**config.mk**
```make
export PLATFORM = ihp-sg13g2
export DESIGN_NAME = mem_access_unit_flat
export DESIGN_NICKNAME = d
export VERILOG_FILES = /design/src/rtl/mem_access_if.sv /design/src/rtl/mem_access_unit.sv /design/src/flat_wrapper.sv
export SDC_FILE = /design/constraint.sdc
export NUM_CORES = 1
export LEC_CHECK = 0
export BUFFER_PORTS_ARGS = -buffer_cell sg13g2_buf_4
export CAP_MARGIN = 10
export CORE_ASPECT_RATIO = 1.4
export CORE_MARGIN = 17
export CORE_UTILIZATION = 40
export DETAILED_ROUTE_END_ITERATION = 12
export PLACE_DENSITY_LB_ADDON = 0.08
export SYNTH_ARGS = -nofsm -noshare
export SYNTH_HDL_FRONTEND = slang
export SYNTH_SLANG_ARGS = --single-unit
```
**constraint.sdc**
```tcl
create_clock -name clk -period 2.3 [get_ports clk]
set_input_delay 0.115 -clock clk [delete_from_list [all_inputs] [get_ports clk]]
set_output_delay 0.115 -clock clk [all_outputs]
set_load 0.1 [all_outputs]
```
**src/rtl/mem_access_if.sv**
```systemverilog
// mem_access_if: request/response and word-memory signals of the load/store unit.
// Ports: req_* (pipeline request), resp_* (completion), mem_* (word-addressed memory).
// Modport slave is the unit's view; master is the pipeline+memory view.
interface mem_access_if;
    logic        req_valid;
    logic        req_ready;
    logic        req_write;
    logic [1:0]  req_size;
    logic        req_signed;
    logic [31:0] req_addr;
    logic [31:0] req_wdata;
    logic        resp_valid;
    logic [31:0] resp_rdata;
    logic        resp_err;
    logic        mem_wr;
    logic [31:0] mem_address;
    logic [31:0] mem_wdata;
    logic [31:0] mem_rdata;
    modport slave (
        input  req_valid, req_write, req_size, req_signed, req_addr, req_wdata, mem_rdata,
        output req_ready, resp_valid, resp_rdata, resp_err, mem_wr, mem_address, mem_wdata
    );
    modport master (
        output req_valid, req_write, req_size, req_signed, req_addr, req_wdata, mem_rdata,
        input  req_ready, resp_valid, resp_rdata, resp_err, mem_wr, mem_address, mem_wdata
    );
endinterface

```
**src/rtl/mem_access_unit.sv**
```systemverilog
// mem_access_unit: byte/half/word load-store initiator on a word-addressed memory.
// Ports: clk, rst (sync, active-high), bus (mem_access_if.slave: request, response, memory).
module mem_access_unit #(
    parameter int ADDR_WORDS = 100
) (
    input logic        clk,
    input logic        rst,
    mem_access_if.slave bus
);
    typedef enum logic [2:0] {IDLE, READ, CAPTURE, WRITE, RESP} state_t;
    localparam logic [29:0] LIMIT = 30'(ADDR_WORDS);
    state_t      state;
    logic        wr;
    logic [1:0]  size;
    logic        sgn;
    logic [1:0]  lane;
    logic [31:0] wdata;
    logic        err;
    logic [4:0]  sh;
    logic [31:0] shifted;
    logic [31:0] mask;
    logic [31:0] merged;
    logic [31:0] loaded;
    always_comb begin
        err = (bus.req_size == 2'b11) ||
              (bus.req_size == 2'b01 && bus.req_addr[0]) ||
              (bus.req_size == 2'b10 && bus.req_addr[1:0] != 2'b00) ||
              (bus.req_addr[31:2] >= LIMIT);
        // halves are aligned, so the byte-lane shift also selects the half lane
        sh      = {lane, 3'b000};
        shifted = bus.mem_rdata >> sh;
        mask    = (size == 2'b00 ? 32'h0000_00FF : 32'h0000_FFFF) << sh;
        merged  = (bus.mem_rdata & ~mask) | ((wdata << sh) & mask);
        loaded  = size == 2'b10 ? bus.mem_rdata :
                  size == 2'b01 ? {{16{sgn & shifted[15]}}, shifted[15:0]} :
                                  {{24{sgn & shifted[7]}}, shifted[7:0]};
    end
    always_ff @(posedge clk) begin
        if (rst) begin
            state           <= IDLE;
            bus.req_ready   <= 1'b1;
            bus.resp_valid  <= 1'b0;
            bus.resp_err    <= 1'b0;
            bus.resp_rdata  <= '0;
            bus.mem_wr      <= 1'b0;
            bus.mem_address <= '0;
            bus.mem_wdata   <= '0;
            wr              <= 1'b0;
            size            <= '0;
            sgn             <= 1'b0;
            lane            <= '0;
            wdata           <= '0;
        end else begin
            case (state)
                IDLE: if (bus.req_valid) begin
                    wr            <= bus.req_write;
                    size          <= bus.req_size;
                    sgn           <= bus.req_signed;
                    lane          <= bus.req_addr[1:0];
                    wdata         <= bus.req_wdata;
                    bus.req_ready <= 1'b0;
                    bus.resp_err  <= err;
                    bus.resp_rdata <= '0;
                    if (!err) bus.mem_address <= {2'b00, bus.req_addr[31:2]};
                    if (err) begin
                        bus.resp_valid <= 1'b1;
                        state          <= RESP;
                    end else if (bus.req_write && bus.req_size == 2'b10) begin
                        bus.mem_wr    <= 1'b1;
                        bus.mem_wdata <= bus.req_wdata;
                        state         <= WRITE;
                    end else begin
                        state <= READ;
                    end
                end
                READ: state <= CAPTURE;
                CAPTURE: if (wr) begin
                    bus.mem_wdata <= merged;
                    bus.mem_wr    <= 1'b1;
                    state         <= WRITE;
                end else begin
                    bus.resp_rdata <= loaded;
                    bus.resp_valid <= 1'b1;
                    state          <= RESP;
                end
                WRITE: begin
                    bus.mem_wr     <= 1'b0;
                    bus.resp_valid <= 1'b1;
                    state          <= RESP;
                end
                RESP: begin
                    bus.resp_valid <= 1'b0;
                    bus.req_ready  <= 1'b1;
                    state          <= IDLE;
                end
                default: state <= IDLE;
            endcase
        end
    end
endmodule

```
**src/flat_wrapper.sv**
```systemverilog
// flat-port wrapper written by rule: the top's interface ports become plain ports
module mem_access_unit_flat 
#(
    parameter int ADDR_WORDS = 100
)
  (clk, rst, bus_req_valid, bus_req_write, bus_req_size, bus_req_signed, bus_req_addr, bus_req_wdata, bus_mem_rdata, bus_req_ready, bus_resp_valid, bus_resp_rdata, bus_resp_err, bus_mem_wr, bus_mem_address, bus_mem_wdata);
  mem_access_if bus_i ();
  input logic clk;
  input logic rst;
  input wire logic [$bits(bus_i.req_valid)-1:0] bus_req_valid;
  input wire logic [$bits(bus_i.req_write)-1:0] bus_req_write;
  input wire logic [$bits(bus_i.req_size)-1:0] bus_req_size;
  input wire logic [$bits(bus_i.req_signed)-1:0] bus_req_signed;
  input wire logic [$bits(bus_i.req_addr)-1:0] bus_req_addr;
  input wire logic [$bits(bus_i.req_wdata)-1:0] bus_req_wdata;
  input wire logic [$bits(bus_i.mem_rdata)-1:0] bus_mem_rdata;
  output wire logic [$bits(bus_i.req_ready)-1:0] bus_req_ready;
  output wire logic [$bits(bus_i.resp_valid)-1:0] bus_resp_valid;
  output wire logic [$bits(bus_i.resp_rdata)-1:0] bus_resp_rdata;
  output wire logic [$bits(bus_i.resp_err)-1:0] bus_resp_err;
  output wire logic [$bits(bus_i.mem_wr)-1:0] bus_mem_wr;
  output wire logic [$bits(bus_i.mem_address)-1:0] bus_mem_address;
  output wire logic [$bits(bus_i.mem_wdata)-1:0] bus_mem_wdata;
  assign bus_i.req_valid = bus_req_valid;
  assign bus_i.req_write = bus_req_write;
  assign bus_i.req_size = bus_req_size;
  assign bus_i.req_signed = bus_req_signed;
  assign bus_i.req_addr = bus_req_addr;
  assign bus_i.req_wdata = bus_req_wdata;
  assign bus_i.mem_rdata = bus_mem_rdata;
  assign bus_req_ready = bus_i.req_ready;
  assign bus_resp_valid = bus_i.resp_valid;
  assign bus_resp_rdata = bus_i.resp_rdata;
  assign bus_resp_err = bus_i.resp_err;
  assign bus_mem_wr = bus_i.mem_wr;
  assign bus_mem_address = bus_i.mem_address;
  assign bus_mem_wdata = bus_i.mem_wdata;
  mem_access_unit #(.ADDR_WORDS(ADDR_WORDS)) u_core (.clk(clk), .rst(rst), .bus(bus_i));
endmodule
```
==> metrics.cfg <==
[timing]
totalNegativeSetupSlack_ns=0
slew_headroom=0.821
drv_slew=0
fin_crit_ns=1.71
worst_pin_slew_ns=0.448
post-route-period-util=0.744
hold_viol_final=0
rsz0062_at_grt=false
finalSetupViolations=0
max_freq_ghz=0.585
clock_skew_ns=0.00605
drv_fanout=1

[pwr]
power_density_nw_per_um2=347
p_leak_nw=884
total_power_mw=6.29
vdd_drop_max_uv=10600

[critical_path]
worst_setup_path_startpoint=bus_req_valid
cp.depth=11
path_class=in2reg
reg2reg_to=u_core.bus.mem_wdata[24]$_SDFFE_PP0P_
path_buf_inv=5
endpoint=u_core.bus.mem_wdata[24]$_SDFFE_PP0P_
r2r_slack_ns=0.60
cpMostUsedCell=buf_1
arrival_ns=1.94
cp.required_ns=2.53
critPathMaxFanout=8
cp_slowest_cell=dlygate4sd3_1
endpoint_kind=flop
reg2reg_depth=9
r2r_start=u_core.state[1]$_SDFFE_PP0P_
max_stage_delay_ns=0.36
path_delay_family=buffers and inverters
crit_chain=dlygate4sd3_1 -> buf_4 -> nor2b_1 -> nand2_2 -> nor4_2 -> a22oi_1 -> buf_1 -> buf_1 -> buf_1 -> nand2_1 -> a21oi_2
cp-start-kind=input pin

[floorplan]
start_util=0.408
coreArea_sq_um=30200
row_count=54
n_tap_cell=0
die_y_microns=242
ios=203
die_x_microns=182
fp.dieArea_sq_um=44000

[status]
violations=max-fanout violations
run_status=complete, but fails checks

[routing]
drc=0
wl_metal3_microns=13900
drtIter0Drc=465
vias=6699
drt_wl_total_microns=32900
wl_metal2_microns=17000
metal4_wirelength_microns=1950
antenna_left=0
dr.pass1.iters=5
wl_per_cell_microns=27.6
drt-vias-per-instance=5.62

[hold_path]
hold_path.class=in2reg

[finish]
multi_input_area_sq_um=5330
areaGrowthSynthToFinish_pct=47.6
fillCellCount=1638
diodes=0
seq_area_sq_um=6030
drive_gt1_frac=0.233
nNetsFinal=1293

[run]
drv_cap=0

[place]
place.gp.congestion=0.531
dp_hpwl_microns=26500
portBuffers=200

[synthesis]
synth.avg_cell_area_sq_um=16.1
yosys_most_used_dff=dfrbpq_1
synthCells=765
synth_area_sq_um=12300
synth-seq-area-share=0.490
yosysWarnings=1
synth.distinct_cells=33
ys_seq_elements=123

[clock_network]
clock_path_buffers=3
cts_root_buf=buf_8
path_clk_slew_ns=0.02
htree_levels=5
clk_latency_ns=0.36
cts_tree=done
numCtsBuffers=49
clkSinkCount=123
post_cts_resized=0

[grt]
grt_pass1_wl_microns=49300
grt_util_all_layers=0.101
antenna_found_initial=0
grt_pass1_vias=6910
overflow=0
grt_max_degree=17

[Yosys cell counts (all sizes together), types with 3 or more instances]
| master | n | area (sq um) |
|---|---|---|
| nor4 | 8 | 152 |
| nor3 | 8 | 79.8 |
| nor2 | 40 | 298 |
| a21oi | 84 | 849 |
| or2 | 22 | 200 |
| inv | 22 | 120 |
| dfrbpq | 123 | 6030 |
| nand2 | 147 | 1070 |
| nor2b | 13 | 118 |
| o21ai | 36 | 327 |
| nand3 | 15 | 136 |
| a221oi | 40 | 581 |
| nand2b | 27 | 245 |
| a21o | 3 | 38.1 |
| a22oi | 35 | 380 |
| and2 | 36 | 327 |
| mux2 | 22 | 399 |
| buf | 74 | 813 |
[sequential cells by signal, summed over array words and instances, names as in the netlist]
register                count
u_core.bus.mem_wdata       32
u_core.bus.resp_rdata      32
u_core.bus.mem_address     30
u_core.wdata               16
u_core.state                3
u_core.lane                 2
u_core.size                 2
u_core.bus.mem_wr           1
u_core.bus.req_ready        1
u_core.bus.resp_err         1
u_core.bus.resp_valid       1
u_core.sgn                  1
u_core.wr                   1
[cell usage in the layout (no fill, tap or decap)]
cell type and n:
nor2b_1 13, nor2_2 2, nand2b_1 27, buf_1 76, nand2_1 145, a21oi_1 68
nand3b_1 2, a221oi_1 40, inv_1 27, nand3_1 15, dlygate4sd3_1 47, a21o_1 3
nand4_1 2, a21oi_2 16, or3_1 2, buf_8 33, o21ai_1 36, nor2_1 38
tiehi 123, buf_2 1, or4_1 1, tielo 2, nor3_2 1, mux4_1 1
and2_1 36, mux2_1 22, nor4_1 2, buf_16 16, nor4_2 6, dfrbpq_1 123
or2_1 22, nor3_1 7, nand2_2 2, a22oi_1 35, buf_4 201
[through the flow]
| stage | area [sq um] | utilization | cells | hold slack (ns) | setup WS (ns) |
|---|---|---|---|---|---|
| 2_1_floorplan | 13200 | - | 888 | 0.221 | 1.08 |
| 3_3_place_gp | 15900 | 0.525 | 1091 | 0.266 | 0.656 |
| 3_5_place_dp | 15900 | 0.526 | 1092 | 0.269 | 0.633 |
| 4_1_cts | 18200 | 0.602 | 1193 | 0.0203 | 0.598 |
| 5_1_grt | 18200 | 0.602 | 1193 | 0.0380 | 0.462 |
| 6_report | 18200 | 0.602 | 1193 | 0.0496 | 0.589 |
[metal layers]
metal / GRT usage / share of wire / vias to the layer above
Metal1: - / - / 3477
Metal2: 0.264 / 0.52 / 3008
Metal3: 0.149 / 0.42 / 208
Metal4: 0.00499 / 0.059 / 6
Metal5: 0 / 0.0013 / -
[cells by family (layout without fill, tap and decap cells)]
family | after synthesis | count (layout) | share of synthesized area
AOI/OAI and AO/OA | 198 | 198 | 0.177
buffers and inverters | 96 | 401 | 0.0758
DFF | 123 | 123 | 0.490
muxes | 23 | 23 | 0.0355
other | 2 | 125 | 0.00118
and+or+nand+nor | 323 | 323 | 0.221
[repair_timing]
action | CTS | global route
endpoints found under the hold margin | 47 | 0
hold buffers | 47 | 0
setup buffers | 0 | 0
endpoints found under the setup margin | 0 | 0
[final cells by class]
| cell class | count | area share |
|---|---|---|
| clock buffers | 49 | 0.0828 |
| clock inverters | 5 | 0.00150 |
| inverters | 22 | 0.00659 |
| multi-input cells | 544 | 0.293 |
| flip-flops and latches | 123 | 0.332 |
| tie cells | 125 | 0.0500 |
| repair buffers | 325 | 0.234 |
[where the power goes]
part	switching, mW	internal, mW
Sequential	0.0182	2.93
Clock	0.821	2.06
Combinational	0.247	0.214
[worst register-to-register path, stage delays in order (launching register included)]
cell and delay (ns):
dfrbpq_1 0.21, nor2b_1 0.16, nand2_2 0.17, nor4_2 0.16
a22oi_1 0.28, buf_1 0.20, buf_1 0.11, buf_1 0.14
nand2_1 0.08, a21oi_2 0.06
[worst min path at each step]
stage               depth (start not counted)                                     from                                       to  slack [ns]
global route                                4                        bus_mem_rdata[14]   u_core.bus.resp_rdata[14]$_SDFFE_PP0P_        0.04
detailed placement                          1  u_core.bus.mem_address[27]$_SDFFE_PP0P_  u_core.bus.mem_address[27]$_SDFFE_PP0P_        0.27
finish                                      4                        bus_mem_rdata[14]   u_core.bus.resp_rdata[14]$_SDFFE_PP0P_        0.05
CTS                                         4                        bus_mem_rdata[14]   u_core.bus.resp_rdata[14]$_SDFFE_PP0P_        0.02
global placement                            1  u_core.bus.mem_address[23]$_SDFFE_PP0P_  u_core.bus.mem_address[23]$_SDFFE_PP0P_        0.27
floorplan                                   2                          bus_req_addr[0]              u_core.lane[0]$_SDFFE_PP0P_        0.22
Power figures use the tool's default switching activity.
